## src/rtl/mem_io_responder.sv

```systemverilog
// mem_io_responder: wait-stated SRAM responder with one memory-mapped I/O word.
// Optional feature macro MEM_IO_HEX_EN: I/O-word writes load HEX_Data, not SRAM.
module mem_io_responder #(
  parameter int unsigned WAIT_STATES = 2,
  parameter logic [15:0] IO_ADDR     = 16'hFFFF
) (
  input  logic        Clk,
  input  logic        Reset,
  input  logic [15:0] ADDR,
  input  logic [15:0] Data_from_CPU,
  input  logic        MEM_OE_n,
  input  logic        MEM_WE_n,
  input  logic [15:0] Switches,
  output logic [15:0] Data_to_CPU,
  output logic        R,
  output logic [15:0] HEX_Data,
  output logic [19:0] SRAM_ADDR,
  input  logic [15:0] SRAM_Din,
  output logic [15:0] SRAM_Dout,
  output logic        SRAM_CE_N,
  output logic        SRAM_OE_N,
  output logic        SRAM_WE_N
);

  typedef enum logic [1:0] {
    IDLE,
    ACCESS,
    DONE,
    HOLD
  } state_t;

  localparam logic [3:0] CNT_INIT = 4'(WAIT_STATES - 1);

  state_t      state, state_n;
  logic [3:0]  cnt, cnt_n;
  logic        is_wr;
  logic [15:0] addr_q;
  logic        req, wr, io_hit;
  logic        load, done_rd;

  assign req = !MEM_OE_n || !MEM_WE_n;
  assign wr  = !MEM_WE_n;

`ifdef MEM_IO_HEX_EN
  assign io_hit = (ADDR == IO_ADDR);
`else
  // Without the hex register only reads are served from the I/O word
  assign io_hit = (ADDR == IO_ADDR) && !wr;
`endif

  assign SRAM_ADDR = {4'h0, addr_q};

  always_ff @(posedge Clk) begin
    if (!Reset) begin
      state <= IDLE;
      cnt   <= '0;
    end else begin
      state <= state_n;
      cnt   <= cnt_n;
    end
  end

  always_comb begin
    state_n   = state;
    cnt_n     = cnt;
    R         = 1'b0;
    SRAM_CE_N = 1'b1;
    SRAM_OE_N = 1'b1;
    SRAM_WE_N = 1'b1;
    SRAM_Dout = '0;
    load      = 1'b0;
    done_rd   = 1'b0;
    unique case (state)
      IDLE: begin
        if (req) begin
          load = 1'b1;
          if (io_hit) begin
            state_n = DONE;
          end else begin
            state_n = ACCESS;
            cnt_n   = CNT_INIT;
          end
        end
      end
      ACCESS: begin
        SRAM_CE_N = 1'b0;
        SRAM_OE_N = is_wr;
        SRAM_WE_N = !is_wr;
        if (is_wr) SRAM_Dout = Data_from_CPU;
        if (cnt == 4'd0) begin
          state_n = DONE;
          done_rd = !is_wr;
        end else begin
          cnt_n = cnt - 4'd1;
        end
      end
      DONE: begin
        R       = 1'b1;
        state_n = HOLD;
      end
      HOLD: begin
        if (!req) state_n = IDLE;
      end
      default: state_n = IDLE;
    endcase
  end

  always_ff @(posedge Clk) begin
    if (!Reset) begin
      is_wr       <= 1'b0;
      addr_q      <= '0;
      Data_to_CPU <= '0;
    end else begin
      if (load) begin
        is_wr  <= wr;
        addr_q <= ADDR;
      end
      if (load && io_hit && !wr) Data_to_CPU <= Switches;
      if (done_rd) Data_to_CPU <= SRAM_Din;
    end
  end

`ifdef MEM_IO_HEX_EN
  logic [15:0] hex_q;

  always_ff @(posedge Clk) begin
    if (!Reset) begin
      hex_q <= '0;
    end else if (load && io_hit && wr) begin
      hex_q <= Data_from_CPU;
    end
  end

  assign HEX_Data = hex_q;
`else
  assign HEX_Data = '0;
`endif

endmodule

```

## config.mk

```make
export PLATFORM = ihp-sg13g2
export DESIGN_NAME = mem_io_responder
export DESIGN_NICKNAME = d
export VERILOG_FILES = /design/src/rtl/mem_io_responder.sv
export SDC_FILE = /design/constraint.sdc
export NUM_CORES = 1
export LEC_CHECK = 0
export BUFFER_PORTS_ARGS = -buffer_cell sg13g2_buf_2
export CAP_MARGIN = 5
export CELL_PAD_IN_SITES_DETAIL_PLACEMENT = 0
export CELL_PAD_IN_SITES_GLOBAL_PLACEMENT = 2
export CORE_ASPECT_RATIO = 1.2
export CORE_MARGIN = 17
export CORE_UTILIZATION = 24
export CTS_CLUSTER_SIZE = 4
export DETAILED_ROUTE_END_ITERATION = 10
export PLACE_DENSITY = 0.76
export SYNTH_ARGS = -nofsm -noshare
export SYNTH_HDL_FRONTEND = slang
export SYNTH_SLANG_ARGS = --single-unit
```

## constraint.sdc

```tcl
create_clock -name Clk -period 1.4 [get_ports Clk]
set_input_delay 0.42 -clock Clk [delete_from_list [all_inputs] [get_ports Clk]]
set_output_delay 0.42 -clock Clk [all_outputs]
set_load 0.03 [all_outputs]
```

; ---- Word level (Yosys, flattened, before mapping)
; Cells that the tools add are included.
[totals]
regBits = 39
in_bits = 68
out_inout_bits = 72
elab_cells = 49
[op_classes]
addsub = 1
n_eq_ne = 9
n_mux = 21
reduce_logical = 13
[op_table]
columns = cell, n
row1 = 2-to-1 mux 16 bit, 4
row2 = "equality test 16 bit, second input constant", 1
row3 = 2-to-1 mux 4 bit, 3
row4 = "inequality test 2 bit, second input constant", 5
row5 = 2-to-1 mux 1 bit, 8
row6 = 2-to-1 mux 2 bit, 4
row7 = case mux 2 bit (4 select lines), 1
row8 = case mux 4 bit (2 select lines), 1
row9 = "equality test 2 bit, second input constant", 2
row10 = logical NOT 4 bit, 1
row11 = AND reduction 4 bit, 1
row12 = nonzero test 2 bit, 2
row13 = "subtractor 4 x 1 -> 4 bit, second input constant", 1
row14 = logical AND 1 bit, 3
row15 = logical NOT 1 bit, 3
row16 = AND reduction 3 bit, 1
row17 = "equality test 2 x 1 -> 1 bit, second input constant", 1
row18 = logical NOT 2 bit, 1
row19 = logical OR 1 bit, 1

; ---- Depth between registers and ports, before layout
; Gate-level depths: netlist (run 1).
[logic_depth]
word_depth = 8
ltp_mapped = 8
mapped_depth_nobuf = 5

; ---- Least setup slack after synthesis (run 1)
; No wires, ideal clock.
[synth_timing]
kind = reg-to-output
startpoint = register state[0]
endpoint = output port SRAM_Dout[10]
arrival_time_ps = 1132
t_required_ps = 980
path_slack_ps = -152
path_stages_with_launch = 6
n_path_buf = 1
cell_sequence = dfrbpq_1 nor2b_2 inv_1 nor2_1 buf_1 and2_1
[synth_via]
elab_chain_cells = 2
[synth_rtl]
columns = element, line
row1 = from (decl), 34  ; state_t state, state_n;
row2 = from (signal assigned), 58  ; state <= state_n;
row3 = equality test 2 x 1 -> 1 bit, 73  ; unique case (state)
row4 = 2-to-1 mux 16 bit, 73
row5 = to (decl), 19  ; output logic [15:0] SRAM_Dout,
; Every way passes these cells.

; ---- Worst setup path after layout (run 1)
[layout_timing]
startpoint = register state[0]
endpoint = output port SRAM_Dout[8]
; Same word-level chain as after synthesis.

==> results.cfg, run 1 <==
[timing]
period_minus_slack_ns = 1.41
setup_viol = 4
hold_viol_final = 0
worst_slack_ns = -0.0100
worstMarginPinSlew_ns = 0.193
clock_skew_ns = 0.00172
post-route-period-util_pct = 101
holdWs_ns = 0.296
drv_fanout = 0
fmax_mhz = 709
setup_tns_ns = -0.0215
drv_slew = 0
rsz0062_at_grt = yes
max_slew_margin_pct = 92.3

[placement]
dpl_cell_area_sq_um = 5500
io_buffers = 119
place_congestion = 0.555
place_hpwl_microns = 9030

[outcome]
violations = negative setup slack
status = complete, but fails checks

[cells_and_area]
nets = 512
diodes = 0
final_area_sq_um = 5970
layout-drive-gt1-share_pct = 34.3
area_growth_pct = 53.3
nFillCells = 1049
final_util_pct = 37.9

[detailed_routing]
drt_first_pass_iters = 4
drt_iter0_markers = 62
metal2Wirelength_microns = 5400
routedWlPerCell_microns = 24.2
dr_wl_metal3_microns = 5320
drc = 0
dr_wl_metal4_microns = 6
drt_wl_total_microns = 10700
via_count = 2055
vias_per_cell = 4.64
detail-route-antenna-nets = 0

[worst_setup_path]
crit_start = state[0]
r2r-end = Data_to_CPU[11]
cp_max_fo = 5
reg2reg_depth = 8
cp.required_ns = 0.98
worstSetupEndpointType = output pin
crit_type = flop to output pin
worstReg2RegStart = state[0]
start_kind = flop
crit_arrival_ns = 0.99
rrSetupSlack_ns = 0.14

[logic_synthesis]
syn_area_sq_um = 3900
synthCells = 241
syn_area_per_cell_sq_um = 16.2
seq_area_frac_synth_pct = 49.0
synth_top_area_cell = dfrbpq_1
yosys_warnings = 1
synthTopCellsByArea = dfrbpq_1 (49%), and2_1 (7.9%), mux2_1 (7.5%), nand2_1 (6.9%), a21oi_1 (6.1%)
synth.top_cell.area_share_pct = 49.0
synthTopCellsByCount = dfrbpq_1 (39), nand2_1 (37), and2_1 (34), buf_1 (28), a21oi_1 (26)
synth_top_flop_cell = dfrbpq_1
ys_types = 31
yosysMostFrequentCell = dfrbpq_1
postSynthRegisterBits = 39

[cts]
cts_buffer_depth = 2
clkSinkCount = 39
htree_levels = 3
cts_buffers = 9
cts_tree = built
clock_latency_ns = 0.22
cts-root-buf = buf_4
path_clk_slew_ns = 0.04

[global_route]
antenna_found_initial = 0
grt_use_total_pct = 5.46
grt_overflow = 0
grt_first_pass_wirelength_microns = 15800
grt_pass1_vias = 2277
grt_max_degree = 9

[pwr]
clkPwrFrac_pct = 16.6
p_seq_share_pct = 58.9
p_comb_share_pct = 24.5
peakVddDrop_mv = 6.57
power_per_cell_area_nw_per_um2 = 485
switching_power_mw = 0.691
leakagePower_nw = 642
swShare_pct = 23.9
internal_power_mw = 2.20

[floorplan]
num_rows = 36
die_height_microns = 174
ioPinCount = 140
n_tap_cell = 0
dieArea_sq_um = 26100
die_width_microns = 150
initial_core_util_pct = 24.7
core_sq_um = 15700

[run]
cap_violations = 0

[worst_hold_path]
hp-start = addr_q[1]
hold_class = flop to flop
min_to = addr_q[1]
min_path_cells = 2
## critical path, cell delays in order, from the launching register on
cell	delay, ns
dfrbpq_2	0.19
nor2b_2	0.13
inv_4	0.04
nor2_2	0.09
buf_2	0.12
and2_1	0.11
buf_8	0.09
## per-stage QoR
stage,setup slack [ns],std cells,total power [mW]
6_report,-0.0100,443,2.89
5_1_grt,-0.110,443,3.05
4_1_cts,-0.0353,442,2.92
3_5_place_dp,-0.152,428,2.39
3_3_place_gp,-0.148,428,2.39
2_1_floorplan,-0.00779,298,2.12
## layer usage
metal	up-vias	global-route usage (%)	part of all wire, %
Metal5	-	0	0
Metal4	0	0	0.056
Metal3	6	9.79	50
Metal2	887	12.2	50
Metal1	1162	-	-
## power groups by stage
stage / logic, mW / registers, mW / clock network (mW)
floorplan: 0.317 / 1.80 / 0
global placement: 0.666 / 1.72 / 0
detailed placement: 0.669 / 1.72 / 0
CTS: 0.702 / 1.70 / 0.510
global route: 0.781 / 1.71 / 0.558
finish: 0.710 / 1.70 / 0.481
## worst max-delay path by stage
stage | endpoint | cells past startpoint
floorplan | SRAM_Dout[10] | 5
global placement | Data_to_CPU[7] | 9
detailed placement | Data_to_CPU[11] | 9
CTS | SRAM_Dout[8] | 6
global route | SRAM_Dout[8] | 6
finish | SRAM_Dout[8] | 6
## cells in the final DEF (no fill, tap or decap), types with 16 or more instances in the layout
cell	netlist	final
buf_8	0	21
tiehi	1	39
nand2_1	37	37
buf_2	1	106
tielo	1	20
a21oi_1	26	26
dfrbpq_1	39	38
mux2_1	16	16
and2_1	34	31
buf_1	28	35
a21o_1	17	17
## kinds of logic after synthesis
logic type             Yosys count  share of synthesized area, %
AOI/OAI and AO/OA               50                          13.4
and+or+nand+nor                 95                          21.4
muxes                           16                          7.45
other                            2                         0.373
buffers and inverters           39                          8.34
DFF                             39                          49.0
## layout make-up
cell class	instances	area, sq um	share of cell area [%]
inverters	7	45.4	0.760
multi-input cells	161	1670	27.9
clock inverters	1	5.44	0.0912
tie cells	59	428	7.17
repair buffers	167	1780	29.9
clock buffers	9	131	2.19
flip-flops and latches	39	1910	32.0
## sequential cells by signal, indices dropped and copies added (netlist names)
register,cells
addr_q,16
Data_to_CPU,16
cnt,4
state,2
is_wr,1
## timing repair
action	CTS	global route
hold endpoints to repair	0	0
gates resized for setup	38	9
hold buffers	0	0
endpoints found under the setup margin	17	18
pin swaps	17	5
setup buffers	4	1
(Power assumes the default switching activity.)
==> inputs of run 2 (changes only) <==
--- a/config.mk
+++ b/config.mk
@@ -5,16 +5,18 @@
 export SDC_FILE = /design/constraint.sdc
 export NUM_CORES = 1
 export LEC_CHECK = 0
+export ABC_AREA = 1
 export BUFFER_PORTS_ARGS = -buffer_cell sg13g2_buf_2
 export CAP_MARGIN = 5
 export CELL_PAD_IN_SITES_DETAIL_PLACEMENT = 0
 export CELL_PAD_IN_SITES_GLOBAL_PLACEMENT = 2
 export CORE_ASPECT_RATIO = 1.2
 export CORE_MARGIN = 17
-export CORE_UTILIZATION = 24
+export CORE_UTILIZATION = 23
 export CTS_CLUSTER_SIZE = 4
 export DETAILED_ROUTE_END_ITERATION = 10
 export PLACE_DENSITY = 0.76
+export SLEW_MARGIN = 20
 export SYNTH_ARGS = -nofsm -noshare
 export SYNTH_HDL_FRONTEND = slang
 export SYNTH_SLANG_ARGS = --single-unit
==> results.cfg, run 2 <==
[outcome]
status = finished clean

[cells_and_area]
final_area_sq_um = 5870
top_regs = Data_to_CPU: 16 flops, addr_q: 16 flops, cnt: 4 flops
final_common_cell = buf_2
layout-drive-gt1-share_pct = 29.0
nets = 565
final_util_pct = 33.8
layout.cells.non_filler = 496
area_growth_pct = 43.7
diodes = 0
layout_common_cells = buf_2 (124), nand2_1 (58), a21oi_1 (42), dfrbpq_1 (39), tiehi (39)

[global_route]
grt_pass1_vias = 2384
grt_first_pass_wirelength_microns = 15700
antenna_found_initial = 0
grt_use_total_pct = 5.06
grt_max_degree = 9
grt_overflow = 0

[pwr]
p_total_mw = 3.34
power_per_cell_area_nw_per_um2 = 569
peakVddDrop_mv = 5.25
leakagePower_nw = 736

[placement]
place_congestion = 0.552
place_hpwl_microns = 8950
dpl_cell_area_sq_um = 5620
placed_cells = 483
io_buffers = 119
dp_slack_ns = -0.0169

[timing]
period_minus_slack_ns = 1.31
setup_tns_ns = 0
max_slew_margin_pct = 93.4
post-route-period-util_pct = 93.4
fmax_mhz = 764
worst_slack_ns = 0.0920
clock_skew_ns = 0.00123
setup_viol = 0
hold_viol_final = 0
worstMarginPinSlew_ns = 0.166
drv_slew = 0
holdWs_ns = 0.305
drv_fanout = 0

[floorplan]
die_height_microns = 180
die_width_microns = 156
ioPinCount = 140
n_tap_cell = 0
core_sq_um = 17400
num_rows = 38
initial_core_util_pct = 23.5
dieArea_sq_um = 28000

[detailed_routing]
top_layer_used = Metal4
dr_wl_metal4_microns = 14
drt_first_pass_iters = 4
vias_per_cell = 4.58
drc = 0
metal2Wirelength_microns = 6080
dr_wl_metal3_microns = 4420
via_count = 2270
detail-route-antenna-nets = 0
drt_iter0_markers = 54
routedWlPerCell_microns = 21.2
drt_wl_total_microns = 10500

[worst_hold_path]
hold_class = flop to flop
hp-start = Data_to_CPU[7]
min_path_cells = 2

[worst_setup_path]
critical_path.max_stage_delay_ns = 0.22
crit_slowest_cell = dfrbpq_1
cp_max_fo = 8
cp.required_ns = 0.98
path_cells = nor2_2 > nand2_2 > buf_2 > nor2b_1 > buf_2
rrSetupSlack_ns = 0.22
crit_arrival_ns = 0.89
start_kind = flop
crit_start = state[1]
crit_type = flop to output pin
reg2reg_depth = 10
cpMostUsedCell = buf_2
worstReg2RegStart = cnt[0]
worstSetupEndpointType = output pin

[cts]
clkSinkCount = 39
cts_buffer_depth = 2
htree_levels = 3
cts_buffers = 9
cts_tree = built
clock_latency_ns = 0.17
path_clk_slew_ns = 0.03
cts-root-buf = buf_8

[logic_synthesis]
syn_area_sq_um = 4080
synth.top_cell.area_share_pct = 46.8
yosysMostFrequentCell = nand2_1
synthTopCellsByArea = dfrbpq_1 (47%), nand2_1 (10%), a21oi_1 (9.3%), nor2b_1 (7.3%), nor2_1 (6.6%)
synth_top_flop_cell = dfrbpq_1
synthTopCellsByCount = nand2_1 (59), a21oi_1 (42), dfrbpq_1 (39), nor2_1 (37), nor2b_1 (33)
synthCells = 308
seq_area_frac_synth_pct = 46.8
syn_area_per_cell_sq_um = 13.3
yosys_warnings = 1
synth_top_area_cell = dfrbpq_1
ys_types = 17
postSynthRegisterBits = 39

[run]
cap_violations = 0
[run 2: power by group]
| part | internal (mW) | switching [mW] | total, mW |
|---|---|---|---|
| clock network | 0.473 | 0.302 | 0.776 |
| logic | 0.325 | 0.484 | 0.809 |
| registers | 1.70 | 0.0550 | 1.76 |
| total | 2.50 | 0.841 | 3.34 |
[run 2: what timing repair did]
action / 4_1_cts / 5_1_grt
setup buffers: 0 / 3
endpoints found under the setup margin: 1 / 17
hold endpoints to repair: 0 / 0
pin swaps: 0 / 1
gates resized for setup: 1 / 3
hold buffers: 0 / 0
[run 2: worst max-delay path: cells and delay by family, from the launching register on]
family	cells	cell delay, ns
buf+inv	2	0.24
flops	1	0.22
simple gates	3	0.26
[run 2: cells by family (layout without fill, tap and decap cells)]
family | after synthesis | count (layout) | share of synthesized area [%]
flops | 39 | 39 | 46.8
simple gates | 146 | 146 | 28.4
compound gates | 60 | 60 | 13.3
buf+inv | 61 | 192 | 11.2
other cells | 2 | 59 | 0.355
[run 2: area by class of cell]
class                           instances  area, sq um
Sequential cell                        39         1910
Timing Repair Buffer                  157         1460
Clock buffer                            9          212
Fill cell                            1217        11500
Clock inverter                          1         5.44
Tie cell                               59          428
Multi-Input combinational cell        206         1710
Inverter                               25          136
[run 2: metal layers]
layer / GRT usage [%] / vias up
Metal1: - / 1300
Metal2: 12.9 / 964
Metal4: 0 / 0
Metal3: 7.92 / 6
Metal5: 0 / -
[run 2: final timing paths]
| path | end |
|---|---|
| max reg2reg | Data_to_CPU[1] |
| min | Data_to_CPU[7] |
| min reg2reg | Data_to_CPU[7] |
| max | SRAM_Dout[8] |
==> inputs of run 3 (changes only) <==
--- a/config.mk
+++ b/config.mk
@@ -12,11 +12,11 @@
 export CELL_PAD_IN_SITES_GLOBAL_PLACEMENT = 2
 export CORE_ASPECT_RATIO = 1.2
 export CORE_MARGIN = 17
-export CORE_UTILIZATION = 23
+export CORE_UTILIZATION = 26
 export CTS_CLUSTER_SIZE = 4
 export DETAILED_ROUTE_END_ITERATION = 10
-export PLACE_DENSITY = 0.76
-export SLEW_MARGIN = 20
+export PLACE_DENSITY = 0.81
+export SLEW_MARGIN = 0
 export SYNTH_ARGS = -nofsm -noshare
 export SYNTH_HDL_FRONTEND = slang
 export SYNTH_SLANG_ARGS = --single-unit
==> constraint.sdc (replaced) <==
create_clock -name Clk -period 1.3 [get_ports Clk]
set_input_delay 0.39 -clock Clk [delete_from_list [all_inputs] [get_ports Clk]]
set_output_delay 0.39 -clock Clk [all_outputs]
set_load 0.03 [all_outputs]
==> results.cfg, run 3 (same netlist as run 2, synthesis figures left out) <==
[outcome]
status = complete, but fails checks
violations = negative setup slack

[worst_setup_path]
crit_type = flop to output pin
cp_max_fo = 7
path_cells = inv_2 > nor2_2 > nand2_2 > buf_8 > nor2b_1 > buf_2
critical_path.max_stage_delay_ns = 0.19
start_kind = flop
worstReg2RegStart = state[0]
crit_start = state[0]
cpLargestDelayFamily = buffers and inverters
crit_slowest_cell = dfrbpq_2
critPathBufInv = 3
worstSetupEndpointType = output pin
cp.required_ns = 0.91
crit_arrival_ns = 0.92

[cts]
cts_tree = built
clkSinkCount = 39
cts_buffer_depth = 2
cts_buffers = 9
clock_latency_ns = 0.23
htree_levels = 3
cts-root-buf = buf_4
cts_hold_buf = 0
path_clk_slew_ns = 0.04

[global_route]
grt_first_pass_wirelength_microns = 15800
antenna_found_initial = 0
grt_pass1_vias = 2439
grt_max_degree = 9
grt_use_total_pct = 5.62
use_metal4_pct = 0
grt-busiest-layer = Metal2
gr-usage-metal2_pct = 13.4
grt_overflow = 0
use_metal3_pct = 9.45

[detailed_routing]
routedWlPerCell_microns = 20.8
detail-route-antenna-nets = 0
drt_iter0_markers = 80
drc = 0
via_count = 2253
dr_wl_metal4_microns = 19
drt_first_pass_iters = 4
metal2Wirelength_microns = 5780
drt_wl_total_microns = 10600
vias_per_cell = 4.41
dr_wl_metal3_microns = 4810

[timing]
fmax_mhz = 764
max_slew_margin_pct = 93.9
drv_slew = 0
clock_skew_ns = 0.00454
worstMarginPinSlew_ns = 0.154
setup_viol = 2
hold_viol_final = 0
worst_slack_ns = -0.00859
drv_fanout = 0
post-route-period-util_pct = 101
rsz0062_at_grt = yes
period_minus_slack_ns = 1.31

[cells_and_area]
area_growth_pct = 50.7
layout_common_cells = buf_2 (111), nand2_1 (58), a21oi_1 (42), buf_1 (40), tiehi (39)
top_regs = Data_to_CPU: 16 flops, addr_q: 16 flops, cnt: 4 flops
layout-drive-gt1-share_pct = 32.3
nets = 580
final_util_pct = 40.9
final_common_cell = buf_2
diodes = 0

[floorplan]
dieArea_sq_um = 25400
ioPinCount = 140
core_sq_um = 15100
n_tap_cell = 0
die_width_microns = 148
die_height_microns = 171
initial_core_util_pct = 27.1
num_rows = 35

[placement]
place_congestion = 0.518
place_hpwl_microns = 9030
io_buffers = 119

[worst_hold_path]
hold_class = flop to flop
hp-start = Data_to_CPU[5]

[pwr]
p_total_mw = 3.32
leakagePower_nw = 586
power_per_cell_area_nw_per_um2 = 539
peakVddDrop_mv = 7.18

[run]
cap_violations = 0
[run 3: cell types whose count changed in the layout (fill, tap and decap cells not counted), moves of 2 or more]
cell,change
buf_1,+13
buf_2,-13
buf_4,+12
nor2b_2,+14
dfrbpq_2,+2
nor2b_1,-14
buf_8,+3
dfrbpq_1,-2
[run 3: per-layer routing]
metal | vias to the layer above | part of all wire [%]
Metal5 | - | 0
Metal3 | 3 | 45
Metal2 | 924 | 54
Metal4 | 0 | 0.18
Metal1 | 1326 | -
[run 3: through the flow]
| stage | std cells | area (sq um) | hold slack [ns] | worst slack (ns) | setup TNS (ns) |
|---|---|---|---|---|---|
| after detailed placement | 498 | 5730 | 0.298 | -0.165 | -3.78 |
| after global placement | 498 | 5730 | 0.297 | -0.129 | -2.97 |
| after CTS | 510 | 6030 | 0.312 | -0.0575 | -0.691 |
| final | 511 | 6160 | 0.309 | -0.00859 | -0.0107 |
| after floorplan | 365 | 4540 | 0.290 | 0.0514 | 0 |
| after global routing | 511 | 6160 | 0.313 | -0.109 | -1.51 |
[run 3: cell type report]
type,count,area (sq um)
Fill cell,993,8890
Tie cell,59,428
Inverter,25,138
Sequential cell,39,1910
Multi-Input combinational cell,206,1770
Timing Repair Buffer,172,1770
Clock inverter,1,5.44
Clock buffer,9,131
[run 3: report_power, final]
| part | internal [mW] | switching (mW) | total, mW |
|---|---|---|---|
| sequential | 1.83 | 0.0561 | 1.88 |
| combinational | 0.373 | 0.533 | 0.906 |
| clock | 0.256 | 0.272 | 0.528 |
[run 3: final timing paths]
path / endpoint / slack (ns) / depth (start not counted)
setup / recovery: SRAM_Dout[3] / -0.009 / 6
hold / removal: Data_to_CPU[5] / 0.31 / 2
setup reg to reg: Data_to_CPU[15] / 0.15 / 12
hold reg to reg: Data_to_CPU[5] / 0.31 / 2
[run 3: timing repair]
action,in CTS,in global routing
endpoints found under the hold margin,0,0
setup endpoints to repair,17,36
setup buffers,2,1
pin swaps,2,3
resized for setup,23,21
[run 3: worst reg2reg max path, stage delays in order (launching register included)]
cell	delay (ns)
dfrbpq_2	0.19
inv_2	0.03
nor2_2	0.07
buf_1	0.09
nand2b_2	0.06
nor2_2	0.10
buf_8	0.11
buf_4	0.11
nor2b_1	0.04
a21oi_1	0.08
nand2_1	0.07
nand2_1	0.04
nor2_1	0.03
